This design was run with modified .lib files in place of the original ASAP7 PDK's. Gate delays, capacitances and power were changed (see the excerpt below), so these are not the results of the original ASAP7. The PDK's .lef, .gds and wire RC files are unchanged.

## src/rtl/fetch_pkg.sv

```systemverilog
// Shared constants for the fetch/sequencing stage: widths, opcodes, field slices,
// FSM state encoding and program-counter update selects.
package fetch_pkg;

  localparam int DATA_WIDTH    = 8;
  localparam int ADDRESS_WIDTH = 5;
  localparam int OPCODE_WIDTH  = 3;

  localparam logic [ADDRESS_WIDTH-1:0] RESET_PC = '0;

  localparam int OPC_MSB  = DATA_WIDTH - 1;
  localparam int OPC_LSB  = DATA_WIDTH - OPCODE_WIDTH;
  localparam int OPND_MSB = ADDRESS_WIDTH - 1;
  localparam int OPND_LSB = 0;

  localparam logic [OPCODE_WIDTH-1:0] OP_HLT = 3'b000;
  localparam logic [OPCODE_WIDTH-1:0] OP_SKZ = 3'b001;
  localparam logic [OPCODE_WIDTH-1:0] OP_ADD = 3'b010;
  localparam logic [OPCODE_WIDTH-1:0] OP_AND = 3'b011;
  localparam logic [OPCODE_WIDTH-1:0] OP_XOR = 3'b100;
  localparam logic [OPCODE_WIDTH-1:0] OP_LDA = 3'b101;
  localparam logic [OPCODE_WIDTH-1:0] OP_STO = 3'b110;
  localparam logic [OPCODE_WIDTH-1:0] OP_JMP = 3'b111;

  typedef enum logic [2:0] {
    S_ADDR,
    S_LATCH,
    S_DECODE,
    S_DISPATCH,
    S_HALT
  } state_t;

  typedef enum logic [1:0] {
    PC_HOLD,
    PC_INC1,
    PC_INC2,
    PC_LOAD
  } pc_sel_t;

endpackage

```

## src/rtl/fetch_sequencer_program_counter.sv

```systemverilog
// Program counter: synchronous reset, hold / +1 / +2 / load update; the
// fixed register width gives modulo-2^ADDRESS_WIDTH wrap for free.
module program_counter
  import fetch_pkg::*;
#(
  parameter logic [ADDRESS_WIDTH-1:0] RESET_VALUE = RESET_PC
) (
  input  logic                     clk,
  input  logic                     rst,
  input  pc_sel_t                  sel,
  input  logic [ADDRESS_WIDTH-1:0] load_value,
  output logic [ADDRESS_WIDTH-1:0] pc
);

  logic [ADDRESS_WIDTH-1:0] pc_nxt;

  always_comb begin
    pc_nxt = pc;
    case (sel)
      PC_INC1: pc_nxt = pc + ADDRESS_WIDTH'(1);
      PC_INC2: pc_nxt = pc + ADDRESS_WIDTH'(2);
      PC_LOAD: pc_nxt = load_value;
      default: pc_nxt = pc;
    endcase
  end

  always_ff @(posedge clk) begin
    if (rst) pc <= RESET_VALUE;
    else     pc <= pc_nxt;
  end

endmodule

```

## src/rtl/fetch_sequencer.sv

```systemverilog
// Fetch/sequencing stage: fetches from instruction memory, resolves HLT/SKZ/JMP
// locally and hands everything else to execute over a valid/ready handshake.
//
// state      | meaning
// S_ADDR     | pc presented on im_address; memory samples it this cycle
// S_LATCH    | instruction returned; captured into ir
// S_DECODE   | resolve HLT/SKZ/JMP or load the dispatch payload
// S_DISPATCH | ex_valid held until ex_ready; accept advances pc by 1
// S_HALT     | terminal until rst
module fetch_sequencer
  import fetch_pkg::*;
(
  input  logic                     clk,
  input  logic                     rst,
  output logic [ADDRESS_WIDTH-1:0] im_address,
  output logic                     im_halt,
  input  logic [DATA_WIDTH-1:0]    im_instruction,
  input  logic                     zero_i,
  output logic                     ex_valid,
  input  logic                     ex_ready,
  output logic [OPCODE_WIDTH-1:0]  ex_opcode,
  output logic [ADDRESS_WIDTH-1:0] ex_operand,
  output logic [ADDRESS_WIDTH-1:0] pc,
  output logic                     halted
);

  state_t                   state, state_nxt;
  logic [DATA_WIDTH-1:0]    ir;
  logic [OPCODE_WIDTH-1:0]  ir_opcode;
  logic [ADDRESS_WIDTH-1:0] ir_operand;
  pc_sel_t                  pc_sel;
  logic                     ir_load;
  logic                     dispatch_set;
  logic                     dispatch_clr;
  logic                     halt_set;

  assign ir_opcode  = ir[OPC_MSB:OPC_LSB];
  assign ir_operand = ir[OPND_MSB:OPND_LSB];
  assign im_address = pc;

  program_counter #(
    .RESET_VALUE(RESET_PC)
  ) u_pc (
    .clk       (clk),
    .rst       (rst),
    .sel       (pc_sel),
    .load_value(ir_operand),
    .pc        (pc)
  );

  always_comb begin
    state_nxt    = state;
    pc_sel       = PC_HOLD;
    ir_load      = 1'b0;
    dispatch_set = 1'b0;
    dispatch_clr = 1'b0;
    halt_set     = 1'b0;
    case (state)
      S_ADDR:  state_nxt = S_LATCH;
      S_LATCH: begin
        ir_load   = 1'b1;
        state_nxt = S_DECODE;
      end
      S_DECODE: begin
        case (ir_opcode)
          OP_HLT: begin
            halt_set  = 1'b1;
            state_nxt = S_HALT;
          end
          OP_SKZ: begin
            pc_sel    = zero_i ? PC_INC2 : PC_INC1;
            state_nxt = S_ADDR;
          end
          OP_JMP: begin
            pc_sel    = PC_LOAD;
            state_nxt = S_ADDR;
          end
          default: begin
            dispatch_set = 1'b1;
            state_nxt    = S_DISPATCH;
          end
        endcase
      end
      S_DISPATCH: begin
        // ex_ready only steers pc/state; ex_valid itself stays registered
        if (ex_valid && ex_ready) begin
          dispatch_clr = 1'b1;
          pc_sel       = PC_INC1;
          state_nxt    = S_ADDR;
        end
      end
      S_HALT:  state_nxt = S_HALT;
      default: state_nxt = S_ADDR;
    endcase
  end

  always_ff @(posedge clk) begin
    if (rst) begin
      state      <= S_ADDR;
      ir         <= '0;
      ex_valid   <= 1'b0;
      ex_opcode  <= '0;
      ex_operand <= '0;
      im_halt    <= 1'b0;
      halted     <= 1'b0;
    end else begin
      state <= state_nxt;
      if (ir_load) ir <= im_instruction;
      if (dispatch_set) begin
        ex_valid   <= 1'b1;
        ex_opcode  <= ir_opcode;
        ex_operand <= ir_operand;
      end else if (dispatch_clr) begin
        ex_valid <= 1'b0;
      end
      if (halt_set) begin
        halted  <= 1'b1;
        im_halt <= 1'b1;
      end
    end
  end

endmodule
```

## config.mk

```make
export PLATFORM = asap7
export DESIGN_NAME = fetch_sequencer
export DESIGN_NICKNAME = d
export VERILOG_FILES = /design/src/rtl/fetch_pkg.sv /design/src/rtl/fetch_sequencer_program_counter.sv /design/src/rtl/fetch_sequencer.sv
export SDC_FILE = /design/constraint.sdc
export NUM_CORES = 1
export LEC_CHECK = 0
export ABC_CLOCK_PERIOD_IN_PS = 1070
export BUFFER_PORTS_ARGS = -buffer_cell BUFx2_ASAP7_75t_R
export CAP_MARGIN = 20
export CORE_MARGIN = 0.5
export CORE_UTILIZATION = 50
export CORNER = WC
export DETAILED_ROUTE_END_ITERATION = 16
export GPL_TIMING_DRIVEN = 0
export PLACE_DENSITY_LB_ADDON = 0.15
export SETUP_SLACK_MARGIN = 40.0
export SLEW_MARGIN = 20
export SYNTH_ARGS = -nofsm -noshare
export SYNTH_HDL_FRONTEND = slang
export SYNTH_SLANG_ARGS = --single-unit
export WC_NLDM_LIB_FILES = /design/modified/asap7sc7p5t_AO_RVT_SS_nldm_211120.lib /design/modified/asap7sc7p5t_INVBUF_RVT_SS_nldm_220122.lib /design/modified/asap7sc7p5t_OA_RVT_SS_nldm_211120.lib /design/modified/asap7sc7p5t_SIMPLE_RVT_SS_nldm_211120.lib /design/modified/asap7sc7p5t_SEQ_RVT_SS_nldm_220123.lib
```

## constraint.sdc

```tcl
# times in ps, capacitances in fF
create_clock -name clk -period 1070 [get_ports clk]
set_clock_uncertainty 5 [all_clocks]
set_input_delay 107 -clock clk [delete_from_list [all_inputs] [get_ports clk]]
set_output_delay 107 -clock clk [all_outputs]
set_load 1 [all_outputs]
```

## asap7_excerpts/config.mk

```make
# Excerpt of asap7/config.mk
# The design's config.mk overrides what is set with ?=.
export DONT_USE_CELLS          = *x1p*_ASAP7* *xp*_ASAP7*
export DONT_USE_CELLS          += SDF* ICG*
export MIN_ROUTING_LAYER       ?= M2
export MIN_CLK_ROUTING_LAYER   ?= M4
export MAX_ROUTING_LAYER       ?= M7
```

## asap7_excerpts/tech.lef

```lef
# Excerpt of asap7/lef/asap7_tech_1x_201209.lef
LAYER M1
  TYPE ROUTING ;
  DIRECTION VERTICAL ;
  PITCH 0.036 ;
  WIDTH 0.018 ;
END M1
LAYER M2
  TYPE ROUTING ;
  DIRECTION HORIZONTAL ;
  WIDTH 0.018 ;
  PITCH 0.045 0.036 ;
END M2
LAYER M3
  TYPE ROUTING ;
  DIRECTION VERTICAL ;
  PITCH 0.036 ;
  WIDTH 0.018 ;
END M3
LAYER M4
  TYPE ROUTING ;
  DIRECTION HORIZONTAL ;
  PITCH 0.048 ;
  WIDTH 0.024 ;
END M4
LAYER M5
  TYPE ROUTING ;
  DIRECTION VERTICAL ;
  PITCH 0.048 ;
  WIDTH 0.024 ;
END M5
LAYER M6
  TYPE ROUTING ;
  DIRECTION HORIZONTAL ;
  PITCH 0.064 ;
  WIDTH 0.032 ;
END M6
LAYER M7
  TYPE ROUTING ;
  DIRECTION VERTICAL ;
  PITCH 0.064 ;
  WIDTH 0.032 ;
  TYPE ROUTING ;
  DIRECTION VERTICAL ;
END M7
# Excerpt of asap7/lef/asap7sc7p5t_28_R_1x_220121a.lef
SITE asap7sc7p5t
  CLASS CORE ;
  SIZE 0.054 BY 0.270 ;
END asap7sc7p5t
```

## asap7_excerpts/setRC.tcl

```tcl
# Excerpt of asap7/setRC.tcl
# kohm/um and fF/um, for estimates until the routed wires are extracted.
set_layer_rc -layer M2 -resistance 4.62311E-02 -capacitance 1.84542E-01
set_layer_rc -layer M3 -resistance 3.63251E-02 -capacitance 1.53955E-01
set_layer_rc -layer M4 -resistance 2.03083E-02 -capacitance 1.89434E-01
set_layer_rc -layer M5 -resistance 1.93005E-02 -capacitance 1.71593E-01
set_layer_rc -layer M6 -resistance 1.18619E-02 -capacitance 1.76146E-01
set_layer_rc -layer M7 -resistance 1.25311E-02 -capacitance 1.47030E-01
set_wire_rc -signal -resistance 3.23151E-02 -capacitance 1.73323E-01
set_wire_rc -clock -resistance 5.13971E-02 -capacitance 1.44549E-01
```

## asap7_excerpts/modified/cells.lib

```liberty
/* modified .lib (not the original values) */
/* An excerpt, not the whole library; the values are the modified ones that the flow read. It holds,
   for a selection of cell families, the type with the most total area after synthesis of run 1. It
   also covers part of the worst setup path after layout of run 1. Some of that path's arcs have
   their delay table, with only the index points near the path's slews and loads. Further tables are
   examples, with their first few index points only. All files have the units and conditions of the
   first. Everything else is left out. */
/* /design/modified/asap7sc7p5t_AO_RVT_SS_nldm_211120.lib (modified) */
library (asap7sc7p5t_AO_RVT_SS_nldm_211120) {
  delay_model : table_lookup;
  capacitive_load_unit (1,ff);
  leakage_power_unit : "1pW";
  time_unit : "1ps";
  voltage_unit : "1V";
  nom_voltage : 0.63;
  lu_table_template (delay_template_7x7_x1) {
    variable_1 : input_net_transition;
    variable_2 : total_output_net_capacitance;
  }
  cell (AO221x1_ASAP7_75t_R) {
    area : 0.1458;
    leakage_power () {
      value : 3245.04;
    }
    pin (Y) {
      direction : output;
      function : "(A1 * A2) + (B1 * B2) + (C)";
      timing () {
        related_pin : "A1";
        timing_sense : positive_unate;
        timing_type : combinational;
        cell_rise (delay_template_7x7_x1) {
          index_1 ("5, 10, 20");
          index_2 ("0.72, 1.44, 2.88");
          values ( \
            "39.7728, 46.0107, 56.8756", \
            "41.3281, 47.5798, 58.4539", \
            "44.7277, 50.9709, 61.833" \
          );
        }
      }
    }
    pin (A1) {
      direction : input;
      capacitance : 0.428412;
    }
    pin (A2) {
      direction : input;
      capacitance : 0.396575;
    }
    pin (B1) {
      direction : input;
      capacitance : 0.473983;
    }
    pin (B2) {
      direction : input;
      capacitance : 0.44204;
    }
    pin (C) {
      direction : input;
      capacitance : 0.438937;
    }
  }
}
/* /design/modified/asap7sc7p5t_INVBUF_RVT_SS_nldm_220122.lib (modified) */
library (asap7sc7p5t_INVBUF_RVT_SS_nldm_211120) {
  lu_table_template (delay_template_7x7_x1) {
    variable_1 : input_net_transition;
    variable_2 : total_output_net_capacitance;
  }
  power_lut_template (power_template_7x7_x1) {
    variable_1 : input_transition_time;
    variable_2 : total_output_net_capacitance;
  }
  cell (BUFx2_ASAP7_75t_R) {
    area : 0.0729;
    leakage_power () {
      value : 2753.41;
    }
    pin (Y) {
      direction : output;
      function : "A";
      timing () {
        related_pin : "A";
        timing_sense : positive_unate;
        timing_type : combinational;
        cell_fall (delay_template_7x7_x1) {
          index_1 ("10, 20, 40");
          index_2 ("1.44, 2.88");
          values ( \
            "30.5159, 35.3334", \
            "34.2767, 39.1113", \
            "41.5888, 46.4313" \
          );
        }
      }
      internal_power () {
        related_pin : "A";
        rise_power (power_template_7x7_x1) {
          index_1 ("5, 10");
          index_2 ("1.44, 2.88");
          values ( \
            "0.142411, 0.148898", \
            "0.140443, 0.146712" \
          );
        }
      }
    }
    pin (A) {
      direction : input;
      capacitance : 0.43559;
    }
  }
  cell (INVx1_ASAP7_75t_R) {
    area : 0.04374;
    leakage_power () {
      value : 1301.17;
    }
    pin (Y) {
      direction : output;
      function : "!A";
      timing () {
        related_pin : "A";
        timing_sense : negative_unate;
        timing_type : combinational;
        cell_fall (delay_template_7x7_x1) {
          index_1 ("40, 80, 160");
          index_2 ("0.72, 1.44, 2.88, 5.76");
          values ( \
            "15.2685, 20.0035, 27.1356, 38.9916", \
            "20.5909, 27.4167, 37.4236, 52.1424", \
            "27.864, 37.2893, 51.0785, 71.9714" \
          );
        }
      }
    }
    pin (A) {
      direction : input;
      capacitance : 0.654006;
    }
  }
}
/* /design/modified/asap7sc7p5t_OA_RVT_SS_nldm_211120.lib (modified) */
library (asap7sc7p5t_OA_RVT_SS_nldm_211120) {
  lu_table_template (delay_template_7x7_x1) {
    variable_1 : input_net_transition;
    variable_2 : total_output_net_capacitance;
  }
  power_lut_template (power_template_7x7_x1) {
    variable_1 : input_transition_time;
    variable_2 : total_output_net_capacitance;
  }
  cell (OA211x2_ASAP7_75t_R) {
    area : 0.11664;
    leakage_power () {
      value : 3411.97;
    }
    pin (Y) {
      direction : output;
      function : "(A1 * B * C) + (A2 * B * C)";
      timing () {
        related_pin : "A1";
        timing_sense : positive_unate;
        timing_type : combinational;
        cell_rise (delay_template_7x7_x1) {
          index_1 ("5, 10");
          index_2 ("1.44, 2.88");
          values ( \
            "27.6187, 32.3816", \
            "28.6316, 33.3828" \
          );
        }
      }
      internal_power () {
        related_pin : "C";
        when : "(!A1 * A2 * B)";
        rise_power (power_template_7x7_x1) {
          index_1 ("5, 10, 20");
          index_2 ("1.44, 2.88, 5.76");
          values ( \
            "0.0980587, 0.100628, 0.104282", \
            "0.0975977, 0.100175, 0.103863", \
            "0.0967858, 0.0995676, 0.103204" \
          );
        }
      }
    }
    pin (A1) {
      direction : input;
      capacitance : 0.443468;
    }
    pin (A2) {
      direction : input;
      capacitance : 0.471775;
    }
    pin (B) {
      direction : input;
      capacitance : 0.357643;
    }
    pin (C) {
      direction : input;
      capacitance : 0.367653;
    }
  }
}
/* /design/modified/asap7sc7p5t_SIMPLE_RVT_SS_nldm_211120.lib (modified) */
library (asap7sc7p5t_SIMPLE_RVT_SS_nldm_211120) {
  lu_table_template (delay_template_7x7_x1) {
    variable_1 : input_net_transition;
    variable_2 : total_output_net_capacitance;
  }
  cell (AND3x1_ASAP7_75t_R) {
    area : 0.08748;
    leakage_power () {
      value : 2894.98;
    }
    pin (Y) {
      direction : output;
      function : "(A * B * C)";
      timing () {
        related_pin : "A";
        timing_sense : positive_unate;
        timing_type : combinational;
        cell_rise (delay_template_7x7_x1) {
          index_1 ("5, 10");
          index_2 ("0.72, 1.44, 2.88");
          values ( \
            "24.2722, 28.6877, 36.3479", \
            "25.1885, 29.5779, 37.26" \
          );
        }
      }
    }
    pin (A) {
      direction : input;
      capacitance : 0.570615;
    }
    pin (B) {
      direction : input;
      capacitance : 0.531578;
    }
    pin (C) {
      direction : input;
      capacitance : 0.530757;
    }
  }
  cell (NAND2x1_ASAP7_75t_R) {
    area : 0.08748;
    leakage_power () {
      value : 1458.46;
    }
    pin (Y) {
      direction : output;
      function : "(!A) + (!B)";
      timing () {
        related_pin : "A";
        timing_sense : negative_unate;
        timing_type : combinational;
        cell_rise (delay_template_7x7_x1) {
          index_1 ("5, 10, 20");
          index_2 ("0.72, 1.44");
          values ( \
            "15.0962, 19.883", \
            "16.7544, 21.5823", \
            "20.3222, 25.1208" \
          );
        }
      }
    }
    pin (A) {
      direction : input;
      capacitance : 0.786164;
    }
    pin (B) {
      direction : input;
      capacitance : 0.785777;
    }
  }
  cell (NOR2x1_ASAP7_75t_R) {
    area : 0.08748;
    leakage_power () {
      value : 3286.65;
    }
    pin (Y) {
      direction : output;
      function : "(!A * !B)";
      timing () {
        related_pin : "A";
        timing_sense : negative_unate;
        timing_type : combinational;
        cell_rise (delay_template_7x7_x1) {
          index_1 ("5, 10, 20");
          index_2 ("0.72, 1.44, 2.88");
          values ( \
            "16.1759, 21.57, 32.2405", \
            "18.0691, 23.5032, 34.2176", \
            "21.3466, 26.8213, 37.6008" \
          );
        }
      }
    }
    pin (A) {
      direction : input;
      capacitance : 0.968411;
    }
    pin (B) {
      direction : input;
      capacitance : 0.984324;
    }
  }
  cell (OR3x1_ASAP7_75t_R) {
    area : 0.08748;
    leakage_power () {
      value : 2139.1;
    }
    pin (Y) {
      direction : output;
      function : "(A) + (B) + (C)";
      timing () {
        related_pin : "A";
        timing_sense : positive_unate;
        timing_type : combinational;
        cell_rise (delay_template_7x7_x1) {
          index_1 ("5, 10");
          index_2 ("0.72, 1.44");
          values ( \
            "21.9459, 27.5056", \
            "23.9354, 29.5225" \
          );
        }
      }
    }
    pin (A) {
      direction : input;
      capacitance : 0.576638;
    }
    pin (B) {
      direction : input;
      capacitance : 0.536448;
    }
    pin (C) {
      direction : input;
      capacitance : 0.536995;
    }
  }
  cell (XNOR2x1_ASAP7_75t_R) {
    area : 0.17496;
    leakage_power () {
      value : 7644.35;
    }
    pin (Y) {
      direction : output;
      function : "(A * B) + (!A * !B)";
      timing () {
        related_pin : "A";
        timing_sense : positive_unate;
        timing_type : combinational;
        when : "B";
        cell_rise (delay_template_7x7_x1) {
          index_1 ("5, 10");
          index_2 ("0.72, 1.44");
          values ( \
            "36.4677, 40.8617", \
            "38.3214, 42.6135" \
          );
        }
      }
    }
    pin (A) {
      direction : input;
      capacitance : 1.56027;
    }
    pin (B) {
      direction : input;
      capacitance : 1.57015;
    }
  }
}
/* /design/modified/asap7sc7p5t_SEQ_RVT_SS_nldm_220123.lib (modified) */
library (asap7sc7p5t_SEQ_RVT_SS_nldm_220123) {
  lu_table_template (delay_template_7x7) {
    variable_1 : input_net_transition;
    variable_2 : total_output_net_capacitance;
  }
  power_lut_template (passive_power_template_7x1) {
    variable_1 : input_transition_time;
  }
  cell (DFFHQNx1_ASAP7_75t_R) {
    area : 0.2916;
    leakage_power () {
      value : 5824.24;
    }
    pin (QN) {
      direction : output;
      function : "IQN";
      timing () {
        related_pin : "CLK";
        timing_sense : non_unate;
        timing_type : rising_edge;
        cell_rise (delay_template_7x7) {
          index_1 ("80, 160, 320");
          index_2 ("2.88, 5.76");
          values ( \
            "115.037, 136.784", \
            "130.181, 151.935", \
            "151.352, 173.102" \
          );
        }
      }
    }
    pin (CLK) {
      direction : input;
      capacitance : 0.5181;
      internal_power () {
        when : "(!D * !QN)";
        fall_power (passive_power_template_7x1) {
          index_1 ("5, 10");
          values ( \
            "0.38812, 0.386311" \
          );
        }
      }
    }
    pin (D) {
      direction : input;
      capacitance : 0.608682;
    }
    ff (IQN,IQNN) {
      clocked_on : "CLK";
      next_state : "!D";
    }
  }
}
```

# results with the modified .lib
# The excerpt's cells in the synthesized netlist of run 1

Cells by type:

| cell             | count | area of all instances (um^2) |
|---|---|---|
| DFFHQNx1         | 26    | 7.582 |
| OA211x2          | 19    | 2.216 |
| BUFx2            | 28    | 2.041 |
| NAND2x1          | 17    | 1.487 |
| INVx1            | 25    | 1.094 |
| AND3x1           | 11    | 0.962 |
| OR3x1            | 9     | 0.787 |
| AO221x1          | 4     | 0.583 |
| XNOR2x1          | 3     | 0.525 |
| NOR2x1           | 3     | 0.262 |
| other types (21) | 48    | 5.817 |
| total            | 193   | 23.357 |

# Cell delays on the worst setup path of the routed design of run 1

Extracted parasitics: loads include the wires, and delays are computed at the effective capacitance, not at the whole load.

Path kind: register to output
Clock arrival at the launching flip-flop: 81.6 ps

Arcs:

| cell     | pins      | edge in and out | wire delay to the input (ps) | slew at the input (ps) | fanout | load (fF) | arc delay (ps) | output arrival (ps) |
|---|---|---|---|---|---|---|---|---|
| DFFHQNx1 | CLK to QN | rise to rise    | 0.0                          | 81.5                   | 6      | 4.27      | 125.6          | 207.2 |
| INVx1    | A to Y    | rise to fall    | 0.6                          | 82.2                   | 4      | 2.25      | 33.3           | 241.1 |
| BUFx2    | A to Y    | fall to fall    | 0.1                          | 36.6                   | 1      | 0.45      | 37.0           | 278.2 |
| BUFx2    | A to Y    | fall to fall    | 0.0                          | 11.0                   | 1      | 1.12      | 29.8           | 308.0 |

Arrival time: 308.1 ps
Required time: 958.0 ps
Slack: 649.9 ps

# results with the modified .lib
==> impl_results.md, run 1 <==
* TritonRoute pass-1 iters at 2
* RSZ-0062 raised after global routing: no
* Crit share post-route at 39.3%
* Worst Hold Class: in -> reg
* Worst hold start: rst
* Largest net degree at the start of global routing at 16
* Yosys warnings at 1
* Complex-gate fraction of the synthesized area at 22.7%
* CP arrival at between 300 and 400 ps
* Largest family of logic cells by synthesized area: simple AND/OR/NAND/NOR gates
* Post-synthesis area per instance at 0.121 um2
* Post-synth net total at 205
* Crit path max-delay family: flip-flops
* Post CTS Setup Buffer Count at 0
* Die Area at 61.4 um2
* Initial DRC Count at 70
* Non-filler instance count after layout at 279
* Power Density at 3520 mW/mm2
* Setup tns final at 0 ps
* Fmax at 2.38 GHz
* Die H at slightly below 8 um
* Simple-Gate Fraction of Synth Area at between 20% and 30%
* Mapped cell area at 23.4 um2
* Area delta synth->final at 19.0%
* Number of cells after detailed placement at 275
* Post-route minimum period at 420 ps
* HPWL after DPL at around 300 um
* Num ports at 33
* Die X-Extent at about 7.8 um
* DRC at 0
* Crit. End Element: primary output
* Hold_buf cts at 0
* Slew Limit Fails at 0
* Most common cell on crit path: BUFx2
* DR vias at 1707
* Deepest clock path buffer count at 2
* PortBufs at 32
* Number of global-route vias before repair at 1572
* Final Setup Violations at 0
* CTS root buf: BUFx2
* Clock latency on the worst-skew pair at 83 ps
* Xor-xnor portion of the synthesized cell area at 2.93%
* GPL Wtd Cong at between 0.4 and 0.5
* Final-report hold violation count at 0
* Final wirelength at 395 um
* Total gr overflow at 0
* Mapped Cells at 193
* First-pass GRT wire length at 658 um
* CTS resizes at 0
* Status: completed
* Critical path peak fanout at 6
* CTS buffer count at 3
* VDD IR-drop max at 1.11 mV
* Initial core utilization at 51.3%
* Pre-CTS setup slack at approximately 650 ps
* Crit path buf inv count at 3
* Worst slew margin at 60.1%
* Pleak at 675 nW
* Critical Path, Cell by Cell: INVx1, BUFx2, BUFx2
* Post-synthesis sequential area ratio at 32.5%
* CP Class: reg -> out
* Most frequent cells in the layout: BUFx2 (63), DFFHQNx1 (26), INVx1 (25)
* Clock sink count at 26
* Cell variety after synth at 31
* Drt wl/cell at 1.42 um
* Most common cell after layout, fill and taps aside: BUFx2
* Reg-to-Reg Start: state[1]$_SDFFE_PP0P_
* Inserted Diodes at 0
* Routed vias/inst at 6.12
* Max cap viols at 0
* Setup crit start: u_pc.pc[0]$_SDFFE_PP0P_
* #FFs+latches synth at 26
* Core area at 45.6 um2
* Worst setup margin at between 600 and 700 ps
* CTS H-tree lvls at 1
* Reg clk slew, reported paths at 83 ps
* GRT Util Overall at roughly 8.6%
* Antenna-violating nets left at 0
* Nets at 242
* Critical Path Source Type: flop
* Post-synthesis adder-cell area fraction at 0%
* Crit-path max cell delay at 126 ps
* Critical Path RT at between 900 and 1000 ps
* Share of post-route cells with drive strength above 1 at 45.4%
* Slew @ Worst Pin at between 100 and 150 ps
* Crit-path slowest cell: DFFHQNx1
* CTS tree: built
* Num rows at 25
==> through the flow <==
| stage | hold WS, ps | area [um2] | utilization, % | total power (W) |
|---|---|---|---|---|
| 2_1_floorplan | 90.0 | 23.4 | - | 0.0000733 |
| 3_3_place_gp | 87.5 | 27.1 | 59.6 | 0.0000806 |
| 3_5_place_dp | 87.6 | 27.1 | 59.6 | 0.0000808 |
| 4_1_cts | 37.0 | 27.8 | 61.0 | 0.0000982 |
| 5_1_grt | 33.5 | 27.8 | 61.0 | 0.000102 |
| 6_report | 37.9 | 27.8 | 61.0 | 0.0000979 |
==> state kept, by name (all words and copies together), names as in the netlist <==
register / flops
state: 3
u_pc.pc: 5
halted: 1
ex_operand: 5
ir: 8
ex_valid: 1
ex_opcode: 3
==> cell type report <==
type,count,area [um2]
Buffer,34,3.03
Clock buffer,4,0.656
Fill cell,261,17.8
Inverter,25,1.09
Multi-Input combinational cell,108,11.6
Sequential cell,26,7.58
Tap cell,50,1.46
Timing Repair Buffer,32,2.33
==> power breakdown <==
| group | switching, W | internal (W) |
|---|---|---|
| combinational | 0.0000227 | 0.0000228 |
| clock | 0.00000779 | 0.0000100 |
| sequential | 0.00000493 | 0.0000289 |
==> cells in the mapped netlist <==
| master | count | share of area, % |
|---|---|---|
| BUFx12f | 2 | 2.2 |
| NAND2x1 | 17 | 6.4 |
| AND2x2 | 3 | 1.1 |
| AND4x2 | 2 | 1.0 |
| OR2x2 | 2 | 0.75 |
| OR5x1 | 1 | 0.50 |
| AO21x1 | 5 | 1.9 |
| NAND3x1 | 2 | 1.4 |
| OR3x1 | 9 | 3.4 |
| XOR2x2 | 1 | 0.69 |
| OAI21x1 | 7 | 3.5 |
| OR2x6 | 1 | 0.75 |
| AND5x1 | 2 | 1.0 |
| OA21x2 | 4 | 1.7 |
| AOI22x1 | 1 | 0.62 |
| NOR2x1 | 3 | 1.1 |
| BUFx6f | 2 | 1.2 |
| NAND2x2 | 1 | 0.62 |
| AND3x1 | 11 | 4.1 |
| DFFHQNx1 | 26 | 32 |
| OA211x2 | 19 | 9.5 |
| OA31x2 | 1 | 0.94 |
| BUFx3 | 2 | 0.75 |
| OR4x1 | 4 | 1.7 |
| INVx1 | 25 | 4.7 |
| BUFx2 | 28 | 8.7 |
| XNOR2x1 | 3 | 2.2 |
| AO32x1 | 1 | 0.50 |
| AOI21x1 | 3 | 1.5 |
| AO221x1 | 4 | 2.5 |
| AND4x1 | 1 | 0.44 |
==> metal layers <==
layer | wire length, um | vias to the layer above | global-route usage [%] | share of wire [%]
M7 | 0 | - | 0 | 0
M4 | 31 | 21 | 1.76 | 7.8
M2 | 160 | 894 | 20.6 | 41
M5 | 12 | 0 | 2.43 | 3.0
M1 | - | 707 | - | -
M6 | 0 | 0 | 0 | 0
M3 | 190 | 85 | 17.0 | 48
==> cell families after synthesis <==
logic type / after synthesis
simple gates: 59
buf+inv: 59
compound gates: 45
flops: 26
xor+xnor: 4
==> path summary, 6_finish.rpt <==
check | to | slack [ps] | cells past startpoint
min reg2reg | halted$_SDFFE_PP0P_ | 85 | 2
max reg2reg | ir[6]$_SDFFE_PP0P_ | 653 | 7
min | state[1]$_SDFFE_PP0P_ | 38 | 2
max | pc[0] | 650 | 3
No activity file was read; power rests on OpenSTA's default activity.
==> run 2, diff against run 1 <==
--- a/config.mk
+++ b/config.mk
@@ -5,7 +5,7 @@
 export SDC_FILE = /design/constraint.sdc
 export NUM_CORES = 1
 export LEC_CHECK = 0
-export ABC_CLOCK_PERIOD_IN_PS = 1070
+export ABC_CLOCK_PERIOD_IN_PS = 370
 export BUFFER_PORTS_ARGS = -buffer_cell BUFx2_ASAP7_75t_R
 export CAP_MARGIN = 20
 export CORE_MARGIN = 0.5
==> constraint.sdc (replaced) <==
# times in ps, capacitances in fF
create_clock -name clk -period 370 [get_ports clk]
set_clock_uncertainty 5 [all_clocks]
set_input_delay 37 -clock clk [delete_from_list [all_inputs] [get_ports clk]]
set_output_delay 37 -clock clk [all_outputs]
set_load 1 [all_outputs]
# results with the modified .lib
==> impl_results.md, run 2 (synthesis results as in run 1) <==
* M3 Routed Length at 279 um (was 190 um)
* Critical Path RT at 453 ps (was 958 ps)
* Most frequent cells in the layout: BUFx2 (45), BUFx3 (43), DFFHQNx1 (26) (was BUFx2 (63), DFFHQNx1 (26), INVx1 (25))
* Antenna-violating nets left at 0 (unchanged)
* Critical path peak fanout at 3 (was 6)
* Slew @ Worst Pin at 89.3 ps (was 128 ps)
* Deepest clock path buffer count at 2 (unchanged)
* CTS root buf: BUFx2 (unchanged)
* TritonRoute pass-1 iters at 4 (was 2)
* Num rows at 25 (unchanged)
* First-pass GRT wire length at 824 um (was 658 um)
* Largest net degree at the start of global routing at 15 (was 16)
* Worst setup margin at -23.7 ps (was 650 ps)
* Clock sink count at 26 (unchanged)
* Final wirelength at 507 um (was 395 um)
* CP arrival at 476 ps (was 308 ps)
* Area delta synth->final at 50.9% (was 19.0%)
* RSZ-0062 raised after global routing: yes (was no)
* Die Area at 61.4 um2 (unchanged)
* Number of global-route vias before repair at 1931 (was 1572)
* Part of the power in registers at 27.1% (was 34.7%)
* GRT Util Overall at 10.8% (was 8.63%)
* Number of flip-flops in the largest register at 8 (unchanged)
* Biggest regs: ir x8, ex_operand x5, u_pc.pc x5 (unchanged)
* PortBufs at 32 (unchanged)
* WHS Path Cells at 4 (was 2)
* Worst slew margin at 72.1% (was 60.1%)
* Routed vias/inst at 6.13 (was 6.12)
* Internal at 0.000229 W (was 0.0000618 W)
* Initial DRC Count at 54 (was 70)
* CP Class: reg -> reg (was reg -> out)
* Biggest register: ir (unchanged)
* Drt wl/cell at 1.53 um (was 1.42 um)
* Reg clk slew, reported paths at 83 ps (about the same)
* WHS at 9.38 ps (was 37.9 ps)
* DR WL M4 at 37 um (was 31 um)
* Reg2Reg Depth at 6 (was 7)
* NetSw at 0.000124 W (was 0.0000355 W)
* Core area at 45.6 um2 (unchanged)
* Worst Hold Class: in -> reg (unchanged)
* CTS tree: built (unchanged)
* Inserted Diodes at 0 (unchanged)
* GPL Wtd Cong at 0.483 (about the same)
* Share of post-route cells with drive strength above 1 at 60.5% (was 45.4%)
* Final-report hold violation count at 0 (unchanged)
* VDD IR-drop max at 2.55 mV (was 1.11 mV)
* Pleak at 1000 nW (was 675 nW)
* M2 wire length at 173 um (was 160 um)
* Net Sw Frac at 35.1% (was 36.2%)
* Power Density at 10100 mW/mm2 (was 3520 mW/mm2)
* Num ports at 33 (unchanged)
* Crit. End Element: flop (was primary output)
* Combinational Power Share at 62.1% (was 47.1%)
* Total gr overflow at 0 (unchanged)
* DRC at 0 (unchanged)
* Failing checks: negative setup slack
* CTS H-tree lvls at 1 (unchanged)
* Clock latency on the worst-skew pair at 83 ps (about the same)
* Die H at 7.83 um (unchanged)
* Most common cell after layout, fill and taps aside: BUFx2 (unchanged)
* Finished Cell Area at 35.3 um2 (was 27.8 um2)
* DR vias at 2030 (was 1707)
* HPWL after DPL at 324 um (was 299 um)
* CTS buffer count at 3 (unchanged)
* Post-route minimum period at 394 ps
* Fmax at between 2 and 3 GHz
* Die X-Extent at 7.83 um (unchanged)
* Slew Limit Fails at 0 (unchanged)
* DP Area at 27.7 um2 (was 27.1 um2)
* Nets at 294 (was 242)
* Final Setup Violations at 9 (was 0)
* Initial core utilization at 51.3% (unchanged)
* Clock group share of total power at 10.8% (was 18.2%)
* Crit share post-route at 106%
* Status: finished, violations left (was completed)
* Max cap viols at 0 (unchanged)
* Critical Path Source Type: flop (unchanged)
==> run 2: cell types whose count changed in the layout (fill, tap and decap cells not counted), moves of 3 or more <==
cell     change
INVx1        -5
INVx2        +3
BUFx2       -18
BUFx6f      +23
BUFx3       +41
NAND2x1      -6
NAND2x2      +6
==> run 2: path summary, 6_finish.rpt <==
kind | slack, ps | startpoint | endpoint
min | 9 | rst | ex_opcode[2]$_SDFFE_PP0P_
max reg2reg | -24 | u_pc.pc[3]$_SDFFE_PP0P_ | u_pc.pc[4]$_SDFFE_PP0P_
min reg2reg | 86 | halted$_SDFFE_PP0P_ | halted$_SDFFE_PP0P_
max | -24 | u_pc.pc[3]$_SDFFE_PP0P_ | u_pc.pc[4]$_SDFFE_PP0P_
==> run 2: stage by stage <==
stage	setup TNS [ps]	util (%)	total power [W]	cells	setup slack (ps)
after global routing	-182	77.4	0.000367	331	-33.7
after CTS	-50.1	73.5	0.000331	321	-21.1
after detailed placement	-98.5	60.7	0.000245	275	-28.7
final	-95.9	77.4	0.000355	331	-23.7
after floorplan	-24.6	-	0.000223	193	-10.6
after global placement	-76.9	60.7	0.000243	275	-24.7
==> run 2: layout make-up <==
| cell class | instances | area [um2] |
|---|---|---|
| inverter | 25 | 1.21 |
| buffer | 34 | 4.34 |
| multi-input combinational | 110 | 12.7 |
| clock buffer | 4 | 0.423 |
| sequential | 26 | 7.58 |
| fill | 218 | 10.3 |
| timing repair buffer | 82 | 7.49 |
| tap | 50 | 1.46 |
==> run 2: metal layers <==
metal  global-route usage, %  part of all wire, %
M7                         0                    0
M6                         0                    0
M5                      3.24                  3.4
M4                      1.76                  7.3
M3                      24.8                   55
M2                      21.9                   34
==> run 2: critical path, stage by stage, from the launching register on <==
cell	delay, ps
DFFHQNx1	103
BUFx3	42
OR3x1	68
XNOR2x1	51
OA211x2	39
OR4x1	65
AND4x2	23
==> run 2: timing repair <==
item | in CTS | in global routing
endpoints found under the hold margin | 10 | 0
setup buffers | 28 | 10
gates resized for setup | 47 | 21
endpoints found under the setup margin | 28 | 34
pin swaps | 27 | 14
cloned | 4 | 0
hold buffers | 10 | 0
==> run 2: power by group through the flow <==
stage          combinational, W  sequential [W]  clock [W]
6_report               0.000220       0.0000961  0.0000382
5_1_grt                0.000229       0.0000969  0.0000402
4_1_cts                0.000197       0.0000959  0.0000387
3_5_place_dp           0.000144        0.000100          0
3_3_place_gp           0.000143        0.000100          0
2_1_floorplan          0.000124       0.0000988          0
==> run 3, diff against run 2 <==
--- a/config.mk
+++ b/config.mk
@@ -8,13 +8,16 @@
 export ABC_CLOCK_PERIOD_IN_PS = 370
 export BUFFER_PORTS_ARGS = -buffer_cell BUFx2_ASAP7_75t_R
 export CAP_MARGIN = 20
+export CORE_ASPECT_RATIO = 0.7
 export CORE_MARGIN = 0.5
 export CORE_UTILIZATION = 50
 export CORNER = WC
 export DETAILED_ROUTE_END_ITERATION = 16
 export GPL_TIMING_DRIVEN = 0
+export HOLD_SLACK_MARGIN = 10.0
 export PLACE_DENSITY_LB_ADDON = 0.15
 export SETUP_SLACK_MARGIN = 40.0
+export SKIP_CTS_REPAIR_TIMING = 1
 export SLEW_MARGIN = 20
 export SYNTH_ARGS = -nofsm -noshare
 export SYNTH_HDL_FRONTEND = slang
# results with the modified .lib
==> impl_results.md, run 3 (synthesis results as in run 1) <==
* Inserted Diodes at 0 (unchanged)
* Total gr overflow at 0 (unchanged)
* First-pass GRT wire length at 709 um (was 824 um)
* Die Area at 61.6 um2 (was 61.4 um2)
* Final Setup Violations at 16 (was 9)
* Clock sink count at 26 (unchanged)
* Pleak at 995 nW (was 1000 nW)
* CP Class: reg -> reg (unchanged)
* DR vias at 2100 (was 2030)
* RSZ-0062 raised after global routing: yes (unchanged)
* VDD IR-drop max at 4.21 mV (was 2.55 mV)
* Fill count at 215 (was 218)
* Area delta synth->final at 48.2% (was 50.9%)
* WHS Path Cells at 4 (unchanged)
* Routed vias/inst at 6.60 (was 6.13)
* Power Density at 10700 mW/mm2 (was 10100 mW/mm2)
* Non-filler instance count after layout at 318 (was 331)
* Clock group share of total power at 14.0% (was 10.8%)
* Final wirelength at 544 um (was 507 um)
* R2R Setup Slk at -31 ps (was -24 ps)
* Failing checks: negative setup slack (unchanged)
* HPWL after DPL at 318 um (was 324 um)
* Slew Limit Fails at 0 (unchanged)
* Multi-input gate area at 12.4 um2 (was 12.7 um2)
* WHS at 19.5 ps (was 9.38 ps)
* Status: finished, violations left (unchanged)
* Nets at 289 (was 294)
* Number of global-route vias before repair at 1626 (was 1931)
* CTS buffer count at 3 (unchanged)
* CP arrival at 462 ps (was 476 ps)
* Most frequent cells in the layout: BUFx2 (51), BUFx3 (34), DFFHQNx1 (26) (was BUFx2 (45), BUFx3 (43), DFFHQNx1 (26))
* Critical Path Source Type: flop (unchanged)
* Number of flip-flops in the largest register at 8 (unchanged)
* Worst Hold Class: in -> reg (unchanged)
* Worst setup margin at -31.0 ps (was -23.7 ps)
* Crit. End Element: flop (unchanged)
* Register area at 7.58 um2 (unchanged)
* Max cap viols at 0 (unchanged)
* Internal at 0.000243 W (was 0.000229 W)
* Critical path peak fanout at 5 (was 3)
* Largest net degree at the start of global routing at 16 (was 15)
* CTS H-tree lvls at 1 (unchanged)
* Setup tns final at -210 ps (was -95.9 ps)
* Die X-Extent at 9.17 um (was 7.83 um)
* M2 wire length at 206 um (was 173 um)
* Num rows at 21 (was 25)
* Crit share post-route at 108% (was 106%)
* Worst R2R End: u_pc.pc[2]$_SDFFE_PP0P_ (was u_pc.pc[4]$_SDFFE_PP0P_)
* Initial DRC Count at 84 (was 54)
* Reg-to-Reg Start: state[2]$_SDFFE_PP0P_ (was u_pc.pc[3]$_SDFFE_PP0P_)
* PortBufs at 32 (unchanged)
* Part of the power in registers at 26.4% (was 27.1%)
* Antenna-violating nets left at 0 (unchanged)
* Biggest register: ir (unchanged)
* Net Sw Frac at 34.2% (was 35.1%)
* Reg2Reg Depth at 7 (was 6)
* Biggest regs: ir x8, ex_operand x5, u_pc.pc x5 (unchanged)
* Deepest clock path buffer count at 2 (unchanged)
* NetSw at 0.000127 W (was 0.000124 W)
* Slew @ Worst Pin at 91.3 ps (was 89.3 ps)
* Num ports at 33 (unchanged)
* CTS root buf: BUFx2 (unchanged)
* M3 Routed Length at 267 um (was 279 um)
* DRC at 0 (unchanged)
* Combinational Power Share at 59.6% (was 62.1%)
* Critical Path RT at 431 ps (was 453 ps)
* Drt wl/cell at 1.71 um (was 1.53 um)
* GPL Wtd Cong at 0.530 (was 0.483)
* DR WL M4 at 62 um (was 37 um)
* Worst slew margin at 71.5% (was 72.1%)
* Post-route minimum period at 401 ps (was 394 ps)
* Clock latency on the worst-skew pair at 85 ps (was 83 ps)
* Die H at 6.72 um (was 7.83 um)
* Most common cell after layout, fill and taps aside: BUFx2 (unchanged)
* Worst hold start: rst (unchanged)
* Endpoint, Worst Hold: state[1]$_SDFFE_PP0P_ (was ex_opcode[2]$_SDFFE_PP0P_)
* CTS tree: built (unchanged)
* Reg clk slew, reported paths at 86 ps (was 83 ps)
* Core area at 45.9 um2 (was 45.6 um2)
* TritonRoute pass-1 iters at 3 (was 4)
* Number of cells after detailed placement at 267 (was 275)
* GRT Util Overall at 9.05% (was 10.8%)
* Fmax at 2.49 GHz (was 2.54 GHz)
* Final-report hold violation count at 0 (unchanged)
* Share of post-route cells with drive strength above 1 at 58.7% (was 60.5%)
* Initial core utilization at 50.9% (was 51.3%)
## run 3: changes by cell type in the layout (fill, tap and decap cells not counted), sizes merged
cell,change
BUF,-5
## run 3: metal layers
metal  share of wire, %  vias up  track usage [%]
M1                    -      805                -
M2                   38     1118             22.9
M3                   49      154             16.9
M4                   11       23             2.81
M5                  1.5        0             1.50
M6                    0        0                0
M7                    0        -                0
## run 3: layout make-up
cell class | count | share of cell area, %
well taps | 42 | 3.54
multi-input cells | 110 | 35.9
repair buffers | 77 | 20.9
clock buffers | 4 | 1.90
inverters | 25 | 3.54
plain buffers | 34 | 12.3
flip-flops and latches | 26 | 21.9
## run 3: worst max path at each step
stage                     startpoint                 endpoint  depth (start not counted)
5_1_grt        state[2]$_SDFFE_PP0P_  u_pc.pc[2]$_SDFFE_PP0P_                          7
2_1_floorplan     ir[6]$_SDFFE_PP0P_  u_pc.pc[2]$_SDFFE_PP0P_                          7
3_5_place_dp      ir[6]$_SDFFE_PP0P_  u_pc.pc[2]$_SDFFE_PP0P_                          7
4_1_cts           ir[6]$_SDFFE_PP0P_  u_pc.pc[1]$_SDFFE_PP0P_                          6
6_report       state[2]$_SDFFE_PP0P_  u_pc.pc[2]$_SDFFE_PP0P_                          7
3_3_place_gp      ir[6]$_SDFFE_PP0P_  u_pc.pc[2]$_SDFFE_PP0P_                          7
## run 3: power groups by stage
| stage | logic (W) | registers [W] | clock network, W |
|---|---|---|---|
| 2_1_floorplan | 0.000124 | 0.0000988 | 0 |
| 3_3_place_gp | 0.000143 | 0.000100 | 0 |
| 3_5_place_dp | 0.000144 | 0.000100 | 0 |
| 4_1_cts | 0.000145 | 0.0000980 | 0.0000525 |
| 5_1_grt | 0.000228 | 0.0000988 | 0.0000541 |
| 6_report | 0.000221 | 0.0000977 | 0.0000520 |
## run 3: stage by stage
stage	util, %	cell area, um2	worst slack, ps	total power (W)
6_report	75.4	34.6	-31.0	0.000371
3_3_place_gp	59.7	27.4	-27.5	0.000243
2_1_floorplan	-	23.9	-10.6	0.000223
5_1_grt	75.4	34.6	-41.3	0.000381
4_1_cts	61.1	28.1	-39.5	0.000295
3_5_place_dp	59.7	27.4	-28.2	0.000244
## run 3: critical path: stages, from the launching register on
cell      delay [ps]
DFFHQNx1         119
INVx2             23
OR5x1             83
BUFx6f            41
OA211x2           41
NOR2x1            16
OA211x2           30
BUFx6f            22
